<file path="src/rtl/pipe_stage_elastic.sv">
// Elastic pipeline register: DEPTH stages of {valid, data, ctrl} with a valid/ready
// handshake, global stall, synchronous flush, bubble collapsing and an occupancy count.
module pipe_stage_elastic #(
  parameter int DATA_W     = 32,
  parameter int CTRL_W     = 16,
  parameter int DEPTH      = 1,
  parameter bit CLEAR_DATA = 1'b1,
  localparam int OCC_W     = $clog2(DEPTH + 1)
) (
  input  logic              clk,
  input  logic              reset,
  input  logic              stall,
  input  logic              flush,
  input  logic              in_valid,
  output logic              in_ready,
  input  logic [DATA_W-1:0] in_data,
  input  logic [CTRL_W-1:0] in_ctrl,
  output logic              out_valid,
  input  logic              out_ready,
  output logic [DATA_W-1:0] out_data,
  output logic [CTRL_W-1:0] out_ctrl,
  output logic [OCC_W-1:0]  occupancy
);

  logic [DEPTH-1:0]  v_q, v_d;
  logic [DATA_W-1:0] d_q [DEPTH];
  logic [DATA_W-1:0] d_d [DEPTH];
  logic [CTRL_W-1:0] c_q [DEPTH];
  logic [CTRL_W-1:0] c_d [DEPTH];

  // Upstream view of each stage: stage 0 sees the input port, stage i sees stage i-1.
  logic [DEPTH-1:0]  v_up;
  logic [DATA_W-1:0] d_up [DEPTH];
  logic [CTRL_W-1:0] c_up [DEPTH];

  logic [DEPTH-1:0]  rdy;
  logic              hole;
  logic [OCC_W-1:0]  occ_cnt;

  // A stage is ready when it, or any stage nearer the output, is empty, or the
  // consumer takes the head entry; this is what collapses bubbles.
  always_comb begin
    // NOTE: blocking '=' in always_comb lets 'hole' accumulate across the loop;
    // sequential state below uses '<=' only.
    hole = out_ready;
    rdy  = '0;
    for (int i = DEPTH - 1; i >= 0; i--) begin
      hole   = hole | ~v_q[i];
      rdy[i] = ~stall & ~flush & hole;
    end
  end

  always_comb begin
    v_up[0] = in_valid;
    d_up[0] = in_data;
    c_up[0] = in_ctrl;
    for (int i = 1; i < DEPTH; i++) begin
      v_up[i] = v_q[i-1];
      d_up[i] = d_q[i-1];
      c_up[i] = c_q[i-1];
    end
  end

  always_comb begin
    // NOTE: every next-state signal starts as a copy of its register, so no path
    // leaves it unassigned and no latch is inferred.
    v_d = v_q;
    d_d = d_q;
    c_d = c_q;
    if (flush) begin
      v_d = '0;
      for (int i = 0; i < DEPTH; i++) begin
        c_d[i] = '0;
        if (CLEAR_DATA) d_d[i] = '0;
      end
    end else begin
      for (int i = 0; i < DEPTH; i++) begin
        if (rdy[i]) begin
          v_d[i] = v_up[i];
          if (v_up[i]) begin
            d_d[i] = d_up[i];
            c_d[i] = c_up[i];
          end
        end
      end
    end
  end

  always_ff @(posedge clk or negedge reset) begin
    if (!reset) begin
      // NOTE: the payload arrays are reset too, because the outputs must read zero
      // while reset is asserted, not only the valid bits.
      v_q <= '0;
      d_q <= '{default: '0};
      c_q <= '{default: '0};
    end else begin
      v_q <= v_d;
      d_q <= d_d;
      c_q <= c_d;
    end
  end

  always_comb begin
    occ_cnt = '0;
    for (int i = 0; i < DEPTH; i++) begin
      occ_cnt = occ_cnt + OCC_W'(v_q[i]);
    end
  end

  assign in_ready  = rdy[0];
  assign out_valid = v_q[DEPTH-1] & ~stall & ~flush;
  assign out_data  = d_q[DEPTH-1];
  assign out_ctrl  = c_q[DEPTH-1];
  assign occupancy = occ_cnt;

endmodule

</file>
<file path="config.mk">
export PLATFORM = ihp-sg13g2
export DESIGN_NAME = pipe_stage_elastic
export DESIGN_NICKNAME = d
export VERILOG_FILES = /design/src/rtl/pipe_stage_elastic.sv
export SDC_FILE = /design/constraint.sdc
export NUM_CORES = 1
export LEC_CHECK = 0
export BUFFER_PORTS_ARGS = -buffer_cell sg13g2_buf_4
export CORE_AREA = 20 20 122 125
export CTS_CLUSTER_SIZE = 4
export DETAILED_ROUTE_END_ITERATION = 7
export DIE_AREA = 0 0 142 145
export PLACE_DENSITY_LB_ADDON = 0.1
export RECOVER_POWER = 100
export SYNTH_ARGS = -nofsm -noshare
export SYNTH_HDL_FRONTEND = slang
export SYNTH_SLANG_ARGS = --single-unit
</file>
<file path="constraint.sdc">
create_clock -name clk -period 0.9 [get_ports clk]
set_input_delay 0.135 -clock clk [delete_from_list [all_inputs] [get_ports clk]]
set_output_delay 0.135 -clock clk [all_outputs]
set_load 0.01 [all_outputs]
</file>
# == Word-level counts from Yosys, hierarchy flattened ==
# Index checks and enable logic that the tools add are counted.
# Widths: inputs -> output; s select.
# word_totals
inputBits,54
regBits,49
# classes
muxes,8
n_reduce_logical,3
n_bitwise,8
# op_table
cell,count
$mux 32,3
$mux 16,3
$and 1x1->1,4
$reduce_bool 2->1,2
$not 1->1,3
$mux 1,2
$reduce_and 2->1,1
$or 1x1->1,1

# == Depth between registers and ports, before layout ==
# Gate-level depths: netlist of run 1.
# depth
ltp_word,5
depth_mapped,6
mapped_depth_nobuf,3

# == Least setup slack after synthesis of run 1 ==
# No wires, ideal clock.
# synth_path
kind,register to register
from,register v_q
to,"register c_q, in the netlist out_ctrl[12]"
required_time_ns,0.783
setup_time_ns,0.117
slack_ns,0.045
stages_incl_launch_ff,7
path_buffers,3
arrival_ns,0.739
synth_period_minus_slack_ns,0.855
path_cell_list,dfrbpq_1 -> nand2b_1 -> buf_2 -> a21oi_2 -> buf_4 -> buf_8 -> a21o_1
# synth_between
elab_chain_len,5
# synth_lines
element,line_no,text
"start, declared",25,"logic [DEPTH-1:0] v_q, v_d;"
"start signal, assigned",97,v_q <= v_d;
$not 1->1,48,hole = hole | ~v_q[i];
$or 1x1->1,48,
$and 1x1->1,49,rdy[i] = ~stall & ~flush & hole;
$reduce_bool 2->1 (no line),n/a,
$reduce_and 2->1 (no line),n/a,
"end signal, assigned",95,c_q <= '{default: '0};
"end signal, assigned",99,c_q <= c_d;
"end, declared",28,logic [CTRL_W-1:0] c_q [DEPTH];
# No other way between the ends.
# A chain may end at the register's enable or synchronous reset.

# == Worst setup path after layout of run 1 ==
# layout_path
from,register v_q
to,"register c_q, in the netlist out_ctrl[6]"
# The elaborated chain is that of the path after synthesis.

==> flow_summary.yaml, run 1 <==
run_status:
  outcome: "finished with violations"
  violations: "negative setup slack"
drt:
  route.metal4.wl_um: 57
  via_count: 1825
  drt-total-wl_um: 9720
  wire_per_inst_um: 30.19
  drc_errors: 0
  route.antenna.remaining_nets: 0
  dr.pass1.iters: 4
  top_layer: "Metal4"
  wl_metal3_um: 4215
  drtIter0Drc: 78
  wl_metal2_um: 5448
  post_drt_via_cell_ratio: 5.668
sta:
  fin_crit_ns: 0.9515
  hold_viol_final: 0
  drv_slew: 0
  clock_skew_ns: 0.006639
  setup_ws_ns: -0.05154
  rsz0062_at_grt: "yes"
  drv_fanout: 0
  relSlewSlack_pct: 90.76
  max_freq_mhz: 1051
  setup_viol: 44
  final_min_period_over_clock_period_pct: 105.7
  worst_pin_slew_ns: 0.2317
logic_synthesis:
  synth_most_common_cell: "dfrbpq_1"
  ys_warn_count: 1
  yosysTopAreaCell: "dfrbpq_1"
  synthTopCellsByCount: "dfrbpq_1 (49), a21o_1 (48), and4_1 (48), buf_1 (9), buf_2 (6)"
  synth_area_leaders: "dfrbpq_1 (59%), and4_1 (17%), a21o_1 (15%)"
  synth_mux_area_share_pct: 0.4476
  synth_xor_area_share_pct: 0
  yosys.area_share.simple_pct: 18.58
  netlist_area_um2: 4053
  synth.distinct_cells: 13
  syn-num-nets: 229
  synth_comb_area_leader: "simple AND/OR/NAND/NOR gates"
  ys_seq_area_share_pct: 59.22
  synth_top_area_share_pct: 59.22
  avgSynthCellArea_um2: 23.16
  synth-seq-cells: 49
  synthFlopType: "dfrbpq_1"
  netlist_instances: 175
  synth_compound_area_share_pct: 15.40
floorplanning:
  io_pins: 105
  taps: 0
  initial_core_util_pct: 39.03
  core_area_um2: 10390
  fp.dieH_um: 145
  num_rows: 27
  die_w_um: 142
  dieArea_um2: 20590
flow_run:
  cap_violations: 0
cts:
  clockBufferDepth: 2
  cts_tree: "done"
  htree_levels: 3
  ctsRootBufferMaster: "buf_4"
  clk_latency_ns: 0.23
  clkTransAtPathRegs_ns: 0.05
  clock_sinks: 49
  cts-buffers-inserted: 9
global_route:
  grt_usage_pct: 6.410
  grt_pass1_vias: 2052
  antenna_found_initial: 0
  grt_max_degree: 9
  grt_pass1_wl_um: 14450
  grt.overflow.total: 0
worst_setup_path:
  rr_worst_depth: 6
  startpoint: "v_q$_DFFE_PN0P_"
  critPathCaptureType: "flip-flop"
  startpoint_type: "flip-flop"
  path_class: "reg2reg"
  timing.rr.start: "v_q$_DFFE_PN0P_"
  cp.arrival_ns: 1.07
  cp_max_fo: 7
  r2r-end: "out_ctrl[6]$_DFFE_PN0P_"
  crit_required_ns: 1.01
  rrSetupSlack_ns: -0.05
min_path:
  worstHoldEndpoint: "out_data[21]$_DFFE_PN0P_"
  min-delay-start: "in_data[21]"
  min_path_cells: 3
  hold_class: "in2reg"
pwr:
  finalPower_w: 0.004551
  power_leakage_nw: 314.8
  p_per_area_nw_per_um2: 749.7
  irDropWorstVdd_uv: 18810
layout:
  multi_input_area_um2: 1397
  diodes: 0
  nFillCells: 566
  drive_gt1_share_pct: 31.06
  design_area_um2: 6071
  syn_to_final_growth_pct: 49.78
  fin_nets: 371
  seq_area_um2: 2400
place:
  gp_congestion: 0.5219
  numPortBuffers: 104
  hpwlAfterDp_um: 7980
  place_area_um2: 5929
## worst max-delay path by stage
stage                               end
3_5_place_dp   out_data[26]$_DFFE_PN0P_
2_1_floorplan  out_ctrl[12]$_DFFE_PN0P_
5_1_grt         out_ctrl[6]$_DFFE_PN0P_
3_3_place_gp   out_data[17]$_DFFE_PN0P_
4_1_cts         out_ctrl[6]$_DFFE_PN0P_
6_report        out_ctrl[6]$_DFFE_PN0P_
## flip-flops by register name (all words and copies together), names as in the netlist
signal	flops
v_q	1
out_data	32
out_ctrl	16
## layout by cell type, fill, tap and decap left out, types with 2 or more instances in the layout
cell type and count:
a21o_1 48, and4_1 48, buf_1 39, buf_16 2, buf_2 9, buf_4 69, buf_8 17, dfrbpq_1 49
dlygate4sd1_1 6, dlygate4sd2_1 20, inv_1 7, nor2b_1 2
## through the flow
| step | worst slack (ns) | std cells | setup TNS, ns | utilization, % | hold WS [ns] |
|---|---|---|---|---|---|
| final | -0.05154 | 322 | -1.060 | 58.46 | 0.1304 |
| after global routing | -0.1282 | 322 | -4.655 | 58.46 | 0.1108 |
| after CTS | -0.06320 | 320 | -1.364 | 59.68 | 0.1137 |
| after detailed placement | -0.04155 | 303 | -0.6738 | 57.09 | 0.3041 |
| after global placement | -0.009715 | 303 | -0.03581 | 57.09 | 0.3018 |
| after floorplan | 0.04477 | 175 | 0 | - | 0.2320 |
## cell families after synthesis
family | after synthesis
flip-flops | 49
buffers and inverters | 22
multiplexers | 1
AO/OA/AOI/OAI | 49
AND/OR/NAND/NOR | 54
## metal layers
layer	global-route usage (%)	vias up
Metal4	0	0
Metal1	-	999
Metal5	0	-
Metal3	10.02	11
Metal2	16.27	815
## layout make-up
| class | count | share of cell area [%] |
|---|---|---|
| clock buffer | 9 | 2.152 |
| clock inverter | 7 | 0.6276 |
| multi-input combinational | 104 | 23.01 |
| timing repair buffer | 153 | 34.67 |
| sequential | 49 | 39.54 |
## report_power, final
group | switching, W | total [W] | internal, W
Clock | 0.000490 | 0.000882 | 0.000392
Sequential | 0.0000289 | 0.00309 | 0.00306
Combinational | 0.000222 | 0.000578 | 0.000356
## worst max-delay path, cell delays in order (launching register included)
cell,delay [ns]
dfrbpq_1,0.19
nand2b_1,0.10
buf_2,0.11
a21oi_2,0.11
buf_4,0.15
buf_8,0.08
a21o_1,0.10
## repair_timing
item                       in CTS  in global routing
setup buffers                   1                  2
hold buffers                    0                  0
resized for setup              13                  5
pin swaps                      19                  1
gates cloned                    0                  0
setup endpoints to repair       7                 50
(Power assumes the default switching activity.)
==> run 2, diff against run 1 <==
SKIP_LAST_GASP = 1   (was default)
==> flow_summary.yaml, run 2 (synthesis results as in run 1) <==
drt:
  wire_per_inst_um: 29.97
  wl_metal3_um: 4214
  drt-total-wl_um: 9680
  route.antenna.remaining_nets: 0
  post_drt_via_cell_ratio: 5.585
  wl_metal2_um: 5372
  drtIter0Drc: 89
  route.metal4.wl_um: 92
  drc_errors: 0
  dr.pass1.iters: 4
  via_count: 1804
global_route:
  grt_pass1_wl_um: 14390
  grt_pass1_vias: 2055
  grt_max_degree: 9
  grt.overflow.total: 0
  grt_usage_pct: 6.390
  antenna_found_initial: 0
flow_run:
  cap_violations: 0
place:
  gp_congestion: 0.5219
  numPortBuffers: 104
  place_area_um2: 5929
  hpwlAfterDp_um: 7980
sta:
  drv_slew: 0
  setup_ws_ns: -0.04309
  setup_viol: 33
  rsz0062_at_grt: "yes"
  final_min_period_over_clock_period_pct: 104.8
  relSlewSlack_pct: 90.71
  clock_skew_ns: 0.004981
  worst_pin_slew_ns: 0.2330
  drv_fanout: 0
  setup_tns_ns: -0.6768
  hold_viol_final: 0
  fin_crit_ns: 0.9431
  max_freq_mhz: 1060
floorplanning:
  num_rows: 27
  core_area_um2: 10390
  initial_core_util_pct: 39.03
  io_pins: 105
  fp.dieH_um: 145
  dieArea_um2: 20590
  die_w_um: 142
  taps: 0
worst_setup_path:
  cp_max_fo: 7
  cp.arrival_ns: 1.06
  startpoint_type: "flip-flop"
  path_class: "reg2reg"
  crit_required_ns: 1.01
  critPathCaptureType: "flip-flop"
pwr:
  power_leakage_nw: 315.1
  p_per_area_nw_per_um2: 751.5
  irDropWorstVdd_uv: 18800
run_status:
  outcome: "finished with violations"
  violations: "negative setup slack"
layout:
  nFillCells: 569
  design_area_um2: 6046
  final_common_cell: "buf_4"
  syn_to_final_growth_pct: 49.15
  layout_common_cells: "buf_4 (69), dfrbpq_1 (49), a21o_1 (48), and4_1 (48), buf_1 (41)"
  largest_register_ff_count: 32
  multi_input_area_um2: 1395
  drive_gt1_share_pct: 30.34
  diodes: 0
  fin_nets: 372
  seq_area_um2: 2400
cts:
  clock_sinks: 49
  clkTransAtPathRegs_ns: 0.05
  htree_levels: 3
  cts_hold_buffers: 0
  ctsRootBufferMaster: "buf_4"
  clk_latency_ns: 0.23
  cts_tree: "done"
  clockBufferDepth: 2
  cts-buffers-inserted: 9
min_path:
  hold_class: "in2reg"
[run 2: layer usage]
layer | vias to the layer above | share of wire (%) | GRT usage [%]
Metal5 | - | 0 | 0
Metal4 | 0 | 0.95 | 0
Metal3 | 12 | 44 | 9.990
Metal2 | 795 | 55 | 16.23
Metal1 | 997 | - | -
[run 2: worst paths after layout]
path | startpoint | to | slack [ns] | depth (start not counted)
max | v_q$_DFFE_PN0P_ | out_ctrl[6]$_DFFE_PN0P_ | -0.04 | 6
min | in_ctrl[12] | out_ctrl[12]$_DFFE_PN0P_ | 0.13 | 3
max reg2reg | v_q$_DFFE_PN0P_ | out_ctrl[6]$_DFFE_PN0P_ | -0.04 | 6
min reg2reg | out_data[4]$_DFFE_PN0P_ | out_data[4]$_DFFE_PN0P_ | 0.31 | 1
max in group asynchronous | reset | out_data[2]$_DFFE_PN0P_ | 0.12 | 3
min in group asynchronous | reset | v_q$_DFFE_PN0P_ | 0.22 | 1
[run 2: through the flow]
step                      power (W)  setup slack (ns)  util, %  hold WS (ns)  instances
after floorplan            0.003320           0.04477        -        0.2320        175
after global placement     0.003730         -0.009715    57.09        0.3018        303
after detailed placement   0.003734          -0.04155    57.09        0.3041        303
after CTS                  0.004620          -0.06765    59.31        0.1137        320
after global routing       0.004702           -0.1123    58.21        0.1108        323
final                      0.004543          -0.04309    58.21        0.1306        323
[run 2: where the power goes]
part           internal [W]  switching (W)
Clock              0.000392       0.000489
Sequential          0.00306      0.0000287
Combinational      0.000350       0.000220
[run 2: cell type report]
class / count / area share (%)
Sequential cell: 49 / 39.71
Clock buffer: 9 / 2.161
Timing Repair Buffer: 154 / 34.42
Multi-Input combinational cell: 104 / 23.08
Clock inverter: 7 / 0.6303
[run 2: what timing repair did]
item	4_1_cts	5_1_grt
pin swaps	3	13
gates resized for setup	8	6
cloned	0	0
setup buffers	1	3
setup endpoints to repair	7	49
endpoints found under the hold margin	0	0
[run 2: critical path, stage by stage (launching register included)]
cell	delay, ns
dfrbpq_1	0.19
nand2b_1	0.10
buf_2	0.11
a21oi_2	0.11
buf_4	0.15
buf_8	0.08
a21o_1	0.10
==> run 3, diff against run 2 <==
BUFFER_PORTS_ARGS = -buffer_cell sg13g2_buf_2   (was -buffer_cell sg13g2_buf_4)
==> flow_summary.yaml, run 3 (synthesis results as in run 1) <==
run_status:
  outcome: "finished with violations"
  violations: "negative setup slack"
layout:
  fin_nets: 372
  largest_register_ff_count: 32
  drive_gt1_share_pct: 31.27
  final_common_cell: "buf_1"
  final_cells: 323
  layout_common_cells: "buf_1 (65), buf_2 (61), dfrbpq_1 (49)"
  syn_to_final_growth_pct: 39.93
  nFillCells: 588
  diodes: 0
  finish.utilization_pct: 54.61
flow_run:
  cap_violations: 0
cts:
  clockBufferDepth: 2
  htree_levels: 3
  clk_latency_ns: 0.24
  clock_sinks: 49
  ctsRootBufferMaster: "buf_4"
  cts_tree: "done"
  cts-buffers-inserted: 9
  clkTransAtPathRegs_ns: 0.05
worst_setup_path:
  critPathCaptureType: "flip-flop"
  startpoint_type: "flip-flop"
  crit_required_ns: 1.02
  timing.rr.start: "v_q$_DFFE_PN0P_"
  rrSetupSlack_ns: -0.06
  path_cells: "nand2b_1 -> buf_2 -> a21oi_2 -> buf_8 -> buf_4 -> a21o_1"
  path_class: "reg2reg"
  cp.arrival_ns: 1.08
  r2r-end: "out_data[0]$_DFFE_PN0P_"
  rr_worst_depth: 6
  cp_max_fo: 7
  crit_path_max_incr_delay_ns: 0.19
  cp_slowest_cell: "dfrbpq_1"
sta:
  hold_ws_ns: 0.1185
  clock_skew_ns: 0.006545
  max_freq_mhz: 1043
  drv_fanout: 0
  rsz0062_at_grt: "yes"
  final_min_period_over_clock_period_pct: 106.5
  worst_pin_slew_ns: 0.2285
  setup_ws_ns: -0.05832
  drv_slew: 0
  fin_crit_ns: 0.9583
  setup_viol: 44
  relSlewSlack_pct: 90.89
  hold_viol_final: 0
min_path:
  min_path_cells: 3
  worstHoldEndpoint: "out_ctrl[9]$_DFFE_PN0P_"
  hold_class: "in2reg"
  min-delay-start: "in_ctrl[9]"
global_route:
  grt_pass1_vias: 2083
  grt.overflow.total: 0
  grt_usage_pct: 6.420
  grt_max_degree: 9
  antenna_found_initial: 0
  grt_pass1_wl_um: 14360
place:
  dp.cells: 301
  hpwlAfterDp_um: 7721
  place_ws_ns: -0.02012
  gp_congestion: 0.5305
  numPortBuffers: 104
floorplanning:
  initial_core_util_pct: 39.03
  fp.dieH_um: 145
  die_w_um: 142
  core_area_um2: 10390
  taps: 0
  io_pins: 105
  num_rows: 27
  dieArea_um2: 20590
drt:
  drc_errors: 0
  drtIter0Drc: 66
  route.antenna.remaining_nets: 0
  dr.pass1.iters: 4
  wire_per_inst_um: 30.07
  wl_metal2_um: 5386
  wl_metal3_um: 4307
  post_drt_via_cell_ratio: 5.607
  via_count: 1811
  route.metal4.wl_um: 20
  drt-total-wl_um: 9714
pwr:
  power_leakage_nw: 333.9
  irDropWorstVdd_uv: 8460
  p_per_area_nw_per_um2: 797.1
run 3: cell count changes in the layout (fill, tap and decap cells not counted), sizes merged:
cell / change
dlygate4sd2: -19
dlygate4sd1: -7
buf: +26
run 3: through the flow:
step | TNS, ns | total power [W] | instance area, um^2
2_1_floorplan | 0 | 0.003320 | 4053
6_report | -1.002 | 0.004521 | 5672
3_3_place_gp | -0.003157 | 0.003639 | 5400
5_1_grt | -2.966 | 0.004658 | 5672
3_5_place_dp | -0.2251 | 0.003641 | 5400
4_1_cts | -1.449 | 0.004547 | 5645
run 3: area by class of cell:
| class | count | area [um^2] | area share, % |
|---|---|---|---|
| clock buffer | 9 | 130.6 | 2.303 |
| clock inverter | 7 | 38.10 | 0.6718 |
| multi-input combinational | 104 | 1397 | 24.63 |
| sequential | 49 | 2400 | 42.32 |
| timing repair buffer | 154 | 1706 | 30.07 |
run 3: power breakdown:
group / internal (W) / total [W] / switching, W
registers: 0.00306 / 0.00309 / 0.0000299
clock network: 0.000392 / 0.000902 / 0.000510
logic: 0.000301 / 0.000528 / 0.000227
run 3: worst max-delay path by stage:
stage	from	end	slack, ns	depth (start not counted)
CTS	v_q$_DFFE_PN0P_	in_ready	-0.05	4
detailed placement	out_ready	out_data[8]$_DFFE_PN0P_	-0.02	6
global placement	out_ready	out_ctrl[5]$_DFFE_PN0P_	-0.002	6
floorplan	v_q$_DFFE_PN0P_	out_ctrl[12]$_DFFE_PN0P_	0.04	6
finish	v_q$_DFFE_PN0P_	out_data[0]$_DFFE_PN0P_	-0.06	6
global route	v_q$_DFFE_PN0P_	in_ready	-0.1	4
run 3: what timing repair did:
item / in CTS / in global routing
setup endpoints to repair: 1 / 45
gates resized for setup: 6 / 20
setup buffers: 4 / 2
hold buffers: 0 / 0
pin swaps: 0 / 14
run 3: critical path: cells and delay by family (launching register included):
| family | cells | cell delay (ns) |
|---|---|---|
| compound gates | 2 | 0.21 |
| simple gates | 1 | 0.10 |
| flops | 1 | 0.19 |
| buf+inv | 3 | 0.34 |
run 3: routing by layer:
metal / vias up / part of all wire, % / GRT usage [%]
Metal5: - / 0 / 0
Metal4: 0 / 0.21 / 0
Metal3: 8 / 44 / 10.11
Metal2: 807 / 55 / 16.20
Metal1: 996 / - / -
